<file path="src/rtl/ctrl_fir_datapath.sv">
// 3-tap signed FIR stage driven by the sequencer's capture/publish strobes.
// A registered product stage sits between capture and publish to fit the two-cycle strobe spacing.
module ctrl_fir_datapath #(
    parameter int W    = 8,
    parameter int CW   = 8,
    parameter int FRAC = 6
) (
    input  logic                 clk_i,
    input  logic                 rst_i,
    input  logic                 en_in_i,
    input  logic                 en_out_i,
    input  logic signed [W-1:0]  din_i,
    input  logic signed [CW-1:0] b0_i,
    input  logic signed [CW-1:0] b1_i,
    input  logic signed [CW-1:0] b2_i,
    output logic signed [W-1:0]  dout_o,
    output logic                 dout_valid_o,
    output logic                 ovf_o,
    output logic                 seq_err_o
);

    localparam int PW = W + CW;
    localparam int SW = PW + 2;

    localparam logic signed [SW-1:0] SUM_MAX = {{(SW-W+1){1'b0}}, {(W-1){1'b1}}};
    localparam logic signed [SW-1:0] SUM_MIN = {{(SW-W+1){1'b1}}, {(W-1){1'b0}}};
    localparam logic signed [W-1:0]  OUT_MAX = {1'b0, {(W-1){1'b1}}};
    localparam logic signed [W-1:0]  OUT_MIN = {1'b1, {(W-1){1'b0}}};

    logic signed [W-1:0]  x0_q, x1_q, x2_q;
    logic signed [PW-1:0] p0_q, p1_q, p2_q;
    logic                 pending_q, prod_rdy_q;
    logic signed [W-1:0]  dout_q;
    logic                 dout_valid_q, ovf_q, seq_err_q;

    logic                 accept_d, reject_d, sat_hit_d;
    logic signed [SW-1:0] sum_d, shr_d;
    logic signed [W-1:0]  dout_d;

    function automatic logic signed [PW-1:0] mul(input logic signed [W-1:0]  x,
                                                  input logic signed [CW-1:0] b);
        logic signed [PW-1:0] xe, be;
        xe = {{CW{x[W-1]}}, x};
        be = {{W{b[CW-1]}}, b};
        return xe * be;
    endfunction

    always_comb begin
        accept_d  = en_out_i & prod_rdy_q & ~en_in_i;
        reject_d  = en_out_i & ~accept_d;
        sum_d     = $signed({{2{p0_q[PW-1]}}, p0_q})
                  + $signed({{2{p1_q[PW-1]}}, p1_q})
                  + $signed({{2{p2_q[PW-1]}}, p2_q});
        shr_d     = sum_d >>> FRAC;
        sat_hit_d = 1'b0;
        dout_d    = shr_d[W-1:0];
        if (shr_d > SUM_MAX) begin
            dout_d    = OUT_MAX;
            sat_hit_d = 1'b1;
        end else if (shr_d < SUM_MIN) begin
            dout_d    = OUT_MIN;
            sat_hit_d = 1'b1;
        end
    end

    always_ff @(posedge clk_i) begin
        if (rst_i) begin
            x0_q         <= '0;
            x1_q         <= '0;
            x2_q         <= '0;
            p0_q         <= '0;
            p1_q         <= '0;
            p2_q         <= '0;
            pending_q    <= 1'b0;
            prod_rdy_q   <= 1'b0;
            dout_q       <= '0;
            dout_valid_q <= 1'b0;
            ovf_q        <= 1'b0;
            seq_err_q    <= 1'b0;
        end else begin
            // Products always track the current history; prod_rdy marks them as fresh.
            p0_q         <= mul(x0_q, b0_i);
            p1_q         <= mul(x1_q, b1_i);
            p2_q         <= mul(x2_q, b2_i);
            prod_rdy_q   <= pending_q & ~en_in_i;
            dout_valid_q <= accept_d;
            if (en_in_i) begin
                x2_q      <= x1_q;
                x1_q      <= x0_q;
                x0_q      <= din_i;
                pending_q <= 1'b1;
            end
            if (accept_d) begin
                dout_q     <= dout_d;
                pending_q  <= 1'b0;
                prod_rdy_q <= 1'b0;
                if (sat_hit_d) ovf_q <= 1'b1;
            end
            if (reject_d) seq_err_q <= 1'b1;
        end
    end

    assign dout_o       = dout_q;
    assign dout_valid_o = dout_valid_q;
    assign ovf_o        = ovf_q;
    assign seq_err_o    = seq_err_q;

endmodule
</file>
<file path="config.mk">
export PLATFORM = asap7
export DESIGN_NAME = ctrl_fir_datapath
export DESIGN_NICKNAME = d
export VERILOG_FILES = /design/src/rtl/ctrl_fir_datapath.sv
export SDC_FILE = /design/constraint.sdc
export NUM_CORES = 1
export LEC_CHECK = 0
export ABC_AREA = 1
export BUFFER_PORTS_ARGS = -buffer_cell BUFx2_ASAP7_75t_R
export CAP_MARGIN = 20
export CORE_ASPECT_RATIO = 1.1
export CORE_UTILIZATION = 45
export CORNER = TC
export DETAILED_ROUTE_END_ITERATION = 16
export PLACE_DENSITY = 0.62
export SYNTH_ARGS = -nofsm -noshare
export SYNTH_HDL_FRONTEND = slang
export SYNTH_SLANG_ARGS = --single-unit
</file>
<file path="constraint.sdc">
# times in ps, capacitances in fF
create_clock -name clk_i -period 770 [get_ports clk_i]
set_input_delay 154 -clock clk_i [delete_from_list [all_inputs] [get_ports clk_i]]
set_output_delay 154 -clock clk_i [all_outputs]
set_load 5 [all_outputs]
</file>
* Yosys cells after proc, flatten, opt, wreduce, memory -nomap -nowiden *
Index checks and enable logic that the tools add are counted.

word-level totals
  bits in registers = 85
  output and inout port bits = 11
  logic and storage cells = 31

cells by class
  add/subtract/negate cells = 2
  multipliers = 3
  magnitude comparators = 2
  muxes and demuxes = 4
  bitwise logic cells = 6
  reduce and logical (&&, ||, !) cells = 2

operators with widths
  operator                                                                        number
  8-bit by 8-bit multiplier with 16-bit output                                    3
  17-bit by 16-bit adder with 18-bit output                                       1
  16-bit by 16-bit adder with 17-bit output                                       1
  8-bit two-way mux                                                               2
  12-bit by 8-bit > comparator with 1-bit output (second input constant)          1
  12-bit by 8-bit less-than comparator with 1-bit output (second input constant)  1
  1-bit AND                                                                       4
  1-bit two-way mux                                                               2
  1-bit inverter                                                                  2
  2-bit AND reduction                                                             1
  2-bit OR reduction                                                              1

* Logic depth before layout (Yosys ltp) *
Gate-level depths: netlist (run 1).

  depth in word-level cells = 6
  depth in mapped cells = 25
  depth with buffers taken out = 24

* Worst setup path after synthesis (run 1) *
No wires, ideal clock.

  kind = input -> register
  start point = input port b2_i[4]
  end point = register p2_q[13]
  library setup time = 17.0 ps
  arrival time = 720.1 ps
  slack = 32.9 ps
  stages = 21
  cell sequence = BUFx6f INVx1 NOR2x1 FAx1 INVx1 FAx1 INVx1 FAx1 INVx1 FAx1 XOR2x2 AND2x2 AO21x1 AND2x2 NOR2x1 AO21x1 NOR2x1 INVx1 AOI22x1 OA21x2 AND2x2

between the ends
  word-level cells in the longest chain between the ends = 1

ends and longest elaborated chain
  element                                       RTL line  text
  start, declared                               15        input logic signed [CW-1:0] b2_i,
  8-bit by 8-bit multiplier with 16-bit output  45        return xe * be;
  end signal, assigned                          84        p2_q <= mul(x2_q, b2_i);
  end, declared                                 31        logic signed [PW-1:0] p0_q, p1_q, p2_q;

Every way passes these cells.
A chain may end at the register's enable or synchronous reset.

* Final worst setup path (run 1) *
  start point = register x1_q[4]
  end point = register p1_q[13]

between the ends
  word-level cells in the longest chain between the ends = 1

ends and longest elaborated chain
  element                                       RTL line  text
  start, declared                               30        logic signed [W-1:0] x0_q, x1_q, x2_q;
  start signal, assigned                        89        x1_q <= x0_q;
  8-bit by 8-bit multiplier with 16-bit output  45
  end signal, assigned                          83        p1_q <= mul(x1_q, b1_i);
  end, declared                                 31

Every way passes these cells.

==> report_table.html, run 1 <==
<table>
<tr><th>Metric</th><th>Value</th></tr>
<tr><th colspan="2">Status</th></tr>
<tr><td>Result of the run</td><td>completed</td></tr>
<tr><th colspan="2">Layout</th></tr>
<tr><td>ANT cells</td><td>0</td></tr>
<tr><td>Number of fill cells in the layout</td><td>approximately 2000</td></tr>
<tr><td>Multi-input gate area in the final layout</td><td>121 µm²</td></tr>
<tr><td>Post-Layout Inst Area</td><td>~170 µm²</td></tr>
<tr><td>Register cell area after layout</td><td>24.8 µm²</td></tr>
<tr><td>Share of post-route cells with drive strength above 1</td><td>0.271</td></tr>
<tr><td>Layout overhead on the synthesized area</td><td>4.88%</td></tr>
<tr><td>Number of nets in the final layout</td><td>1704</td></tr>
<tr><th colspan="2">Clocking</th></tr>
<tr><td>Source-to-sink clock delay at the later pin of the worst-skew pair</td><td>69 ps</td></tr>
<tr><td>Worst-path clk slew</td><td>29 ps</td></tr>
<tr><td>Hold buffer count at CTS</td><td>0</td></tr>
<tr><td>CTS Sinks</td><td>85</td></tr>
<tr><td>Max H-tree Level</td><td>3</td></tr>
<tr><td>Total clock buffers created by CTS</td><td>9</td></tr>
<tr><td>Deepest clock path buffer count</td><td>2</td></tr>
<tr><td>Gates resized, CTS repair</td><td>0</td></tr>
<tr><td>CTS tree</td><td>done</td></tr>
<tr><td>Post-CTS setup buffers</td><td>0</td></tr>
<tr><td>Clk root buf</td><td>BUFx4_ASAP7_75t_R</td></tr>
<tr><th colspan="2">Drt</th></tr>
<tr><td>Count of vias placed by the detailed router</td><td>between 10000 and 15000</td></tr>
<tr><td>M3 wire length</td><td>~1.5 mm</td></tr>
<tr><td>Total Wirelength</td><td>around 2.8 mm</td></tr>
<tr><td>Remaining DRCs</td><td>0</td></tr>
<tr><td>Post-detailed-route count of antenna-violating nets</td><td>0</td></tr>
<tr><td>Routed wire per std cell</td><td>~1.7 µm</td></tr>
<tr><td>Violation count after the first detailed-route iteration</td><td>191</td></tr>
<tr><td>1st-pass router iterations</td><td>3</td></tr>
<tr><td>DRT M2 WL</td><td>approximately 1 mm</td></tr>
<tr><td>Routed via count divided by cell count</td><td>slightly above 6</td></tr>
<tr><td>Length of routed M4 wiring</td><td>~150 µm</td></tr>
<tr><th colspan="2">Yosys</th></tr>
<tr><td>Count of different cell masters after synthesis</td><td>37</td></tr>
<tr><td>Instance count of the mapped netlist</td><td>roughly 1500</td></tr>
<tr><td>Fraction of post-synthesis cell area in the top cell type by area</td><td>0.180</td></tr>
<tr><td>Synthesized flop and latch total</td><td>between 80 and 90</td></tr>
<tr><td>Total number of yosys warnings</td><td>1</td></tr>
<tr><td>Post-Synthesis Cell Area</td><td>about 170 µm²</td></tr>
<tr><td>Post-synthesis area per instance</td><td>about 0.11 µm²</td></tr>
<tr><td>Synth Net Count</td><td>1668</td></tr>
<tr><td>Synth area leader</td><td>FAx1_ASAP7_75t_R</td></tr>
<tr><td>Share of the yosys chip area belonging to registers</td><td>0.150</td></tr>
<tr><td>Cells taking the most area after synthesis</td><td>FAx1_ASAP7_75t_R 18%, DFFHQNx1_ASAP7_75t_R 15%, NOR2x1_ASAP7_75t_R 12%</td></tr>
<tr><th colspan="2">Global routing</th></tr>
<tr><td>Overflow after GRT</td><td>0</td></tr>
<tr><td>Maximum number of pins on one net before global-route repair</td><td>30</td></tr>
<tr><td>Number of global-route vias before repair</td><td>about 10000</td></tr>
<tr><td>Global Route Usage Sum</td><td>0.0821</td></tr>
<tr><td>First-pass GRT wire length</td><td>4.82 mm</td></tr>
<tr><th colspan="2">Floorplan</th></tr>
<tr><td>I/O pin count</td><td>47</td></tr>
<tr><td>Placeable Area</td><td>approximately 360 µm²</td></tr>
<tr><td>X dimension of the die</td><td>about 20 µm</td></tr>
<tr><td>Initial core utilization</td><td>0.454</td></tr>
<tr><td>Area of the die</td><td>between 400 and 500 µm²</td></tr>
<tr><td>Number of cell rows</td><td>74</td></tr>
<tr><td>Die Y-Extent</td><td>~22 µm</td></tr>
<tr><th colspan="2">Placed design</th></tr>
<tr><td>Total placed instance area</td><td>approximately 170 µm²</td></tr>
<tr><td># port buffers</td><td>46</td></tr>
<tr><td>Post-detailed-placement half-perimeter wirelength</td><td>approximately 2.5 mm</td></tr>
<tr><td>Last weighted congestion value of the routability-driven placer</td><td>around 0.57</td></tr>
<tr><th colspan="2">STA</th></tr>
<tr><td>Post-layout minimum cycle time</td><td>~680 ps</td></tr>
<tr><td>Timing-limited maximum frequency</td><td>around 1500 MHz</td></tr>
<tr><td>Total count of hold-check failures in the final report</td><td>0</td></tr>
<tr><td>Total setup violations reported at the end of the flow</td><td>0</td></tr>
<tr><td>Max-slew headroom at the worst pin</td><td>0.597</td></tr>
<tr><td>Actual transition at the worst max-transition pin</td><td>129 ps</td></tr>
<tr><td>Portion of the clock cycle consumed by the worst path in the final layout</td><td>0.887</td></tr>
<tr><td>Count of pins over their slew limit</td><td>0</td></tr>
<tr><td>Unrepaired setup endpoints after global routing</td><td>no</td></tr>
<tr><td>Post-route setup TNS</td><td>0 ps</td></tr>
<tr><td>Worst clock skew on the final layout</td><td>6.53 ps</td></tr>
<tr><th colspan="2">Worst setup path</th></tr>
<tr><td>Kind of critical path</td><td>reg -&gt; reg</td></tr>
<tr><td>Required time of the critical path</td><td>around 830 ps</td></tr>
<tr><td>Peak fanout along the critical path</td><td>7</td></tr>
<tr><td>Critical register-to-register path endpoint</td><td>p1_q[13]</td></tr>
<tr><td>Worst R2R Start</td><td>x1_q[4]</td></tr>
<tr><td>Endpoint arrival time on the critical path</td><td>roughly 740 ps</td></tr>
<tr><td>Path depth of the worst reg2reg path</td><td>20</td></tr>
<tr><td>Startpoint class of the critical path</td><td>register</td></tr>
<tr><td>Setup slack of the most critical reg-to-reg path</td><td>87 ps</td></tr>
<tr><td>Type of destination of the critical path</td><td>register</td></tr>
<tr><th colspan="2">Power and ir drop</th></tr>
<tr><td>Pwr/cell area</td><td>just under 6000 nW/µm²</td></tr>
<tr><td>Psw</td><td>491 µW</td></tr>
<tr><td>Total leakage power</td><td>0.134 µW</td></tr>
<tr><td>Clock network fraction of total power</td><td>0.087</td></tr>
<tr><td>Switching part of the total power</td><td>0.476</td></tr>
<tr><td>Sequential power share</td><td>0.182</td></tr>
<tr><td>Cell-internal power</td><td>540 µW</td></tr>
<tr><td>Maximum resistive drop on vdd</td><td>~2.9 mV</td></tr>
<tr><td>Fraction of power consumed by combinational cells</td><td>0.731</td></tr>
<tr><th colspan="2">Worst hold path</th></tr>
<tr><td>Worst Hold Class</td><td>reg -&gt; reg</td></tr>
<tr><td>Startpoint of the worst hold path</td><td>pending_q</td></tr>
<tr><td>Number of instances on the worst hold path</td><td>2</td></tr>
<tr><td>Hold path endpoint</td><td>prod_rdy_q</td></tr>
<tr><th colspan="2">Job</th></tr>
<tr><td>Max-cap violations</td><td>0</td></tr>
</table>
cells by family after synthesis:
kind of cell	synth area share
compound gates	0.178
flops	0.150
simple gates	0.257
fa+ha+maj	0.185
xor+xnor	0.111
buf+inv	0.120
cells in the mapped netlist (all sizes together):
| cell | n |
|---|---|
| NAND3 | 14 |
| AO32 | 5 |
| AO221 | 3 |
| AND4 | 2 |
| DFFHQN | 85 |
| AO21 | 50 |
| AOI22 | 3 |
| MAJ | 7 |
| AO22 | 6 |
| XOR2 | 94 |
| OA211 | 2 |
| OR3 | 3 |
| AND3 | 22 |
| NOR2 | 235 |
| BUF | 43 |
| NAND2 | 92 |
| AND2 | 73 |
| OR2 | 7 |
| OA21 | 86 |
| AOI21 | 63 |
| OAI21 | 53 |
| OA22 | 2 |
| NOR3 | 9 |
| INV | 361 |
| FA | 146 |
| XNOR2 | 20 |
routing by layer:
metal,up-vias,global-route usage,part of all wire
M7,-,0,0
M6,0,0,0
M5,0,0.0219,0.030
M4,60,0.0133,0.054
M3,343,0.187,0.55
M2,5832,0.173,0.36
M1,4194,-,-
cell type report:
class                   instances  share of cell area
clock inverters                 5             0.00285
repair buffers                 68              0.0304
multi-input cells             997               0.697
inverters                     361              0.0944
clock buffers                  11             0.00822
flip-flops and latches         85               0.143
well taps                     148              0.0248
sequential cells by signal, summed over array words and instances, names as in the netlist:
signal / count
p0_q: 16
p1_q: 16
p2_q: 16
dout_o: 8
x0_q: 8
x1_q: 8
x2_q: 8
dout_valid_o: 1
ovf_o: 1
pending_q: 1
prod_rdy_q: 1
seq_err_o: 1
how the worst max path moves through the flow:
stage | slack (ps) | depth (start not counted) | endpoint | start
2_1_floorplan | 33 | 21 | p2_q[13] | b2_i[4]
3_3_place_gp | 20 | 21 | p1_q[15] | b1_i[3]
3_5_place_dp | 17 | 21 | p2_q[13] | b2_i[3]
4_1_cts | 82 | 20 | p1_q[13] | x1_q[4]
5_1_grt | 52 | 20 | p1_q[13] | x1_q[4]
6_report | 87 | 20 | p1_q[13] | x1_q[4]
cells in the final DEF (no fill, tap or decap), types with 7 or more instances in the layout:
cell type	netlist	routed
AND2x2_ASAP7_75t_R	73	73
AND3x1_ASAP7_75t_R	22	22
AO21x1_ASAP7_75t_R	50	50
AOI21x1_ASAP7_75t_R	63	63
BUFx2_ASAP7_75t_R	35	47
BUFx3_ASAP7_75t_R	4	22
BUFx4_ASAP7_75t_R	1	9
DFFHQNx1_ASAP7_75t_R	85	85
FAx1_ASAP7_75t_R	146	146
INVx1_ASAP7_75t_R	334	334
INVx2_ASAP7_75t_R	16	16
INVx3_ASAP7_75t_R	7	8
MAJx2_ASAP7_75t_R	7	7
NAND2x1_ASAP7_75t_R	85	85
NAND2x2_ASAP7_75t_R	7	7
NAND3x1_ASAP7_75t_R	14	14
NOR2x1_ASAP7_75t_R	228	228
NOR2x2_ASAP7_75t_R	7	7
NOR3x1_ASAP7_75t_R	9	9
OA21x2_ASAP7_75t_R	86	86
OAI21x1_ASAP7_75t_R	53	53
OR2x2_ASAP7_75t_R	7	7
XNOR2x2_ASAP7_75t_R	19	19
XOR2x2_ASAP7_75t_R	92	92
power groups by stage:
| stage | Clock (µW) | Combinational [µW] | Sequential [µW] |
|---|---|---|---|
| finish | 89.5 | 754 | 188 |
| global route | 95.3 | 798 | 189 |
| CTS | 91.8 | 761 | 188 |
| detailed placement | 0 | 760 | 194 |
| global placement | 0 | 755 | 194 |
| floorplan | 0 | 708 | 186 |
through the flow:
step | instances | power (µW) | worst slack, ps | hold WS [ps] | util
4_1_cts | 1675 | 1040 | 82.3 | 59.0 | 0.476
3_5_place_dp | 1659 | 954 | 16.9 | 61.1 | 0.471
3_3_place_gp | 1659 | 949 | 20.0 | 60.8 | 0.471
5_1_grt | 1675 | 1080 | 51.9 | 61.5 | 0.476
6_report | 1675 | 1030 | 87.1 | 58.1 | 0.476
2_1_floorplan | 1486 | 894 | 32.9 | 59.3 | -
critical path: stages, from the launching register on:
cell and delay, ps:
DFFHQNx1_ASAP7_75t_R 87, INVx1_ASAP7_75t_R 48, NAND2x1_ASAP7_75t_R 31, XOR2x2_ASAP7_75t_R 44, FAx1_ASAP7_75t_R 64, XOR2x2_ASAP7_75t_R 47, FAx1_ASAP7_75t_R 47, INVx1_ASAP7_75t_R 13
AND2x2_ASAP7_75t_R 27, FAx1_ASAP7_75t_R 22, INVx1_ASAP7_75t_R 20, FAx1_ASAP7_75t_R 30, OA211x2_ASAP7_75t_R 36, NOR2x1_ASAP7_75t_R 12, AND2x2_ASAP7_75t_R 21, INVx1_ASAP7_75t_R 12
AOI22x1_ASAP7_75t_R 16, AO21x1_ASAP7_75t_R 35, AND2x2_ASAP7_75t_R 23, NOR2x1_ASAP7_75t_R 9, OA21x2_ASAP7_75t_R 24
Note: power is estimated with default switching activity, not from simulation.
==> run 2, diff against run 1 <==
Settings changed: PLACE_DENSITY 0.62 to 0.65.
Clock period 770 ps to 590 ps, I/O delays scaled along.
==> run 2 against run 1 <==
Compared with the run above: the run now ends with negative setup slack unresolved; utilization increased by 8.1 points; clock skew decreased by 0.94 ps; via count increased by 12%; die area unchanged; critical endpoint is now p2_q[13].
==> report_table.html, run 2 (same netlist as run 1, synthesis figures left out) <==
<table>
<tr><th>Metric</th><th>Value</th></tr>
<tr><th colspan="2">Floorplan</th></tr>
<tr><td>Number of cell rows</td><td>74 (unchanged)</td></tr>
<tr><td>Die Y-Extent</td><td>22.1 µm (unchanged)</td></tr>
<tr><td>Initial core utilization</td><td>0.454 (unchanged)</td></tr>
<tr><td>Area of the die</td><td>449 µm² (unchanged)</td></tr>
<tr><td>I/O pin count</td><td>47 (unchanged)</td></tr>
<tr><td>X dimension of the die</td><td>20.3 µm (unchanged)</td></tr>
<tr><td>Placeable Area</td><td>365 µm² (unchanged)</td></tr>
<tr><th colspan="2">Global routing</th></tr>
<tr><td>First-pass GRT wire length</td><td>5.15 mm (+6.7%)</td></tr>
<tr><td>Maximum number of pins on one net before global-route repair</td><td>39 (+30%)</td></tr>
<tr><td>M3 Usage GRT</td><td>0.212 (+0.0258)</td></tr>
<tr><td>Number of global-route vias before repair</td><td>11765 (+13%)</td></tr>
<tr><td>Global-route track usage on M4</td><td>0.0133 (unchanged)</td></tr>
<tr><td>GR Layer Usage M2</td><td>0.175 (+0.00181)</td></tr>
<tr><td>Global Route Usage Sum</td><td>0.0867 (+0.00461)</td></tr>
<tr><td>Most heavily used metal layer in global routing</td><td>M3</td></tr>
<tr><td>Overflow after GRT</td><td>0 (unchanged)</td></tr>
<tr><th colspan="2">STA</th></tr>
<tr><td>Post-route setup TNS</td><td>-40.8 ps (-40.8 ps)</td></tr>
<tr><td>Total count of hold-check failures in the final report</td><td>0 (unchanged)</td></tr>
<tr><td>Count of pins over their slew limit</td><td>0 (unchanged)</td></tr>
<tr><td>Post-layout minimum cycle time</td><td>611 ps (-72.2 ps)</td></tr>
<tr><td>Total setup violations reported at the end of the flow</td><td>3 (+3)</td></tr>
<tr><td>Worst clock skew on the final layout</td><td>5.59 ps (-0.940 ps)</td></tr>
<tr><td>Actual transition at the worst max-transition pin</td><td>148 ps (+19.4 ps)</td></tr>
<tr><td>Timing-limited maximum frequency</td><td>1640 MHz (+12%)</td></tr>
<tr><td>Unrepaired setup endpoints after global routing</td><td>yes</td></tr>
<tr><td>Portion of the clock cycle consumed by the worst path in the final layout</td><td>1.04 (+0.148)</td></tr>
<tr><td>Setup WS post-layout</td><td>-20.7 ps (-108 ps)</td></tr>
<tr><td>Max-slew headroom at the worst pin</td><td>0.536 (-0.0607)</td></tr>
<tr><th colspan="2">Worst hold path</th></tr>
<tr><td>Worst Hold Class</td><td>reg -&gt; reg</td></tr>
<tr><th colspan="2">Job</th></tr>
<tr><td>Max-cap violations</td><td>0 (unchanged)</td></tr>
<tr><th colspan="2">Clocking</th></tr>
<tr><td>Source-to-sink clock delay at the later pin of the worst-skew pair</td><td>69 ps (about the same)</td></tr>
<tr><td>Worst-path clk slew</td><td>28 ps (-2 ps)</td></tr>
<tr><td>Deepest clock path buffer count</td><td>2 (unchanged)</td></tr>
<tr><td>Total clock buffers created by CTS</td><td>9 (unchanged)</td></tr>
<tr><td>Max H-tree Level</td><td>3 (unchanged)</td></tr>
<tr><td>Clk root buf</td><td>BUFx4_ASAP7_75t_R</td></tr>
<tr><td>CTS tree</td><td>done</td></tr>
<tr><td>CTS Sinks</td><td>85 (unchanged)</td></tr>
<tr><th colspan="2">Layout</th></tr>
<tr><td>Most common cell after layout, fill and taps aside</td><td>INVx1_ASAP7_75t_R</td></tr>
<tr><td>ANT cells</td><td>0 (unchanged)</td></tr>
<tr><td>Leading cell types in the layout, fill and taps excluded</td><td>310 x INVx1_ASAP7_75t_R, 280 x BUFx3_ASAP7_75t_R, 212 x NOR2x1_ASAP7_75t_R, 146 x FAx1_ASAP7_75t_R, 92 x XOR2x2_ASAP7_75t_R</td></tr>
<tr><td>Share of post-route cells with drive strength above 1</td><td>0.411 (+0.140)</td></tr>
<tr><td>Number of fill cells in the layout</td><td>1976 (-0.95%)</td></tr>
<tr><td>Biggest registers after layout</td><td>p0_q: 16 flops, p1_q: 16 flops, p2_q: 16 flops</td></tr>
<tr><td>Layout overhead on the synthesized area</td><td>22.7%</td></tr>
<tr><td>Number of nets in the final layout</td><td>1982 (+16%)</td></tr>
<tr><th colspan="2">Drt</th></tr>
<tr><td>Length of routed M4 wiring</td><td>155 µm (+2.6%)</td></tr>
<tr><td>Violation count after the first detailed-route iteration</td><td>182 (-4.7%)</td></tr>
<tr><td>Total Wirelength</td><td>2.96 mm (+6.3%)</td></tr>
<tr><td>Post-detailed-route count of antenna-violating nets</td><td>0 (unchanged)</td></tr>
<tr><td>Count of vias placed by the detailed router</td><td>11709 (+12%)</td></tr>
<tr><td>1st-pass router iterations</td><td>4 (+1)</td></tr>
<tr><td>Routed wire per std cell</td><td>1.52 µm (-8.9%)</td></tr>
<tr><td>Routed via count divided by cell count</td><td>6.00 (-3.7%)</td></tr>
<tr><td>DRT M2 WL</td><td>1.03 mm (+1.7%)</td></tr>
<tr><td>M3 wire length</td><td>1.75 mm (+13%)</td></tr>
<tr><td>Remaining DRCs</td><td>0 (unchanged)</td></tr>
<tr><th colspan="2">Placed design</th></tr>
<tr><td>Post-Place Worst Slack</td><td>-93.2 ps (-110 ps)</td></tr>
<tr><td># port buffers</td><td>46 (unchanged)</td></tr>
<tr><td>Last weighted congestion value of the routability-driven placer</td><td>0.575 (+1.2%)</td></tr>
<tr><td>Post-detailed-placement half-perimeter wirelength</td><td>2.66 mm (+7.0%)</td></tr>
<tr><th colspan="2">Worst setup path</th></tr>
<tr><td>Startpoint class of the critical path</td><td>register</td></tr>
<tr><td>Crit path cell chain</td><td>NOR2x1 &gt; FAx1 &gt; INVx1 &gt; FAx1 &gt; INVx1 &gt; FAx1 &gt; INVx1 &gt; FAx1 &gt; AND2x2 &gt; NOR2x1 &gt; AND2x2 &gt; AO21x1 &gt; AND2x2 &gt; NOR2x1 &gt; AO21x1 &gt; NOR2x1 &gt; INVx2 &gt; AOI22x1 &gt; OA21x2 &gt; AND2x2</td></tr>
<tr><td>Slowest cell on the critical path</td><td>DFFHQNx1_ASAP7_75t_R</td></tr>
<tr><td>Required time of the critical path</td><td>645 ps (-180 ps)</td></tr>
<tr><td>Endpoint arrival time on the critical path</td><td>666 ps (-72 ps)</td></tr>
<tr><td>Type of destination of the critical path</td><td>register</td></tr>
<tr><td>Peak fanout along the critical path</td><td>4 (-3)</td></tr>
<tr><td>Max stage delay on crit path</td><td>74 ps (-12 ps)</td></tr>
<tr><td>Kind of critical path</td><td>reg -&gt; reg</td></tr>
<tr><th colspan="2">Status</th></tr>
<tr><td>Result of the run</td><td>finished with violations</td></tr>
<tr><td>Violated checks</td><td>negative setup slack</td></tr>
<tr><th colspan="2">Power and ir drop</th></tr>
<tr><td>Pwr/cell area</td><td>7580 nW/µm² (+28%)</td></tr>
<tr><td>Total leakage power</td><td>0.182 µW (+35%)</td></tr>
<tr><td>Total Power Consumption</td><td>1540 µW (+49%)</td></tr>
<tr><td>Maximum resistive drop on vdd</td><td>3.71 mV (+28%)</td></tr>
</table>
-- run 2: layout make-up --
class	count	area, µm²	share of cell area
multi-input cells	997	122	0.603
clock buffers	14	2.55	0.0126
inverters	361	17.7	0.0872
clock inverters	2	0.437	0.00215
flip-flops and latches	85	24.9	0.122
well taps	148	4.32	0.0212
repair buffers	346	30.9	0.152
-- run 2: worst paths after layout --
path              from         end  slack, ps  cells after the start
min reg2reg  pending_q  prod_rdy_q         61                      2
max reg2reg    x2_q[6]    p2_q[13]        -21                     20
max            x2_q[6]    p2_q[13]        -21                     20
min          pending_q  prod_rdy_q         61                      2
-- run 2: per-layer routing --
metal	share of wire	vias to the layer above
M1	-	4753
M2	0.35	6595
M3	0.59	322
M4	0.052	39
M5	0.012	0
M6	0	0
M7	0	-
-- run 2: power breakdown --
part / leakage [µW] / switching (µW) / internal, µW
registers: 0.0195 / 14.6 / 225
clock network: 0.00396 / 66.1 / 90.5
logic: 0.159 / 594 / 549
-- run 2: timing repair --
action / CTS / global route
resized for setup: 18 / 12
pin swaps: 36 / 64
setup buffers: 23 / 20
setup endpoints to repair: 8 / 12
hold buffers: 0 / 0
gates cloned: 0 / 0
-- run 2: worst max-delay path, delay by kind of cell (launching register included) --
family	cells	cell delay, ps
adder cells (fa/ha/maj)	4	200
AND/OR/NAND/NOR	8	163
AO/OA/AOI/OAI	4	89
flip-flops	1	74
buffers and inverters	4	70
-- run 2: stage by stage --
stage,util,cell area (µm²),cells,hold WS [ps]
after floorplan,-,168,1486,59.3
after global placement,0.536,196,1896,63.5
after detailed placement,0.536,196,1896,64.2
after CTS,0.552,201,1935,61.6
after global routing,0.557,203,1953,61.9
final,0.557,203,1953,61.0
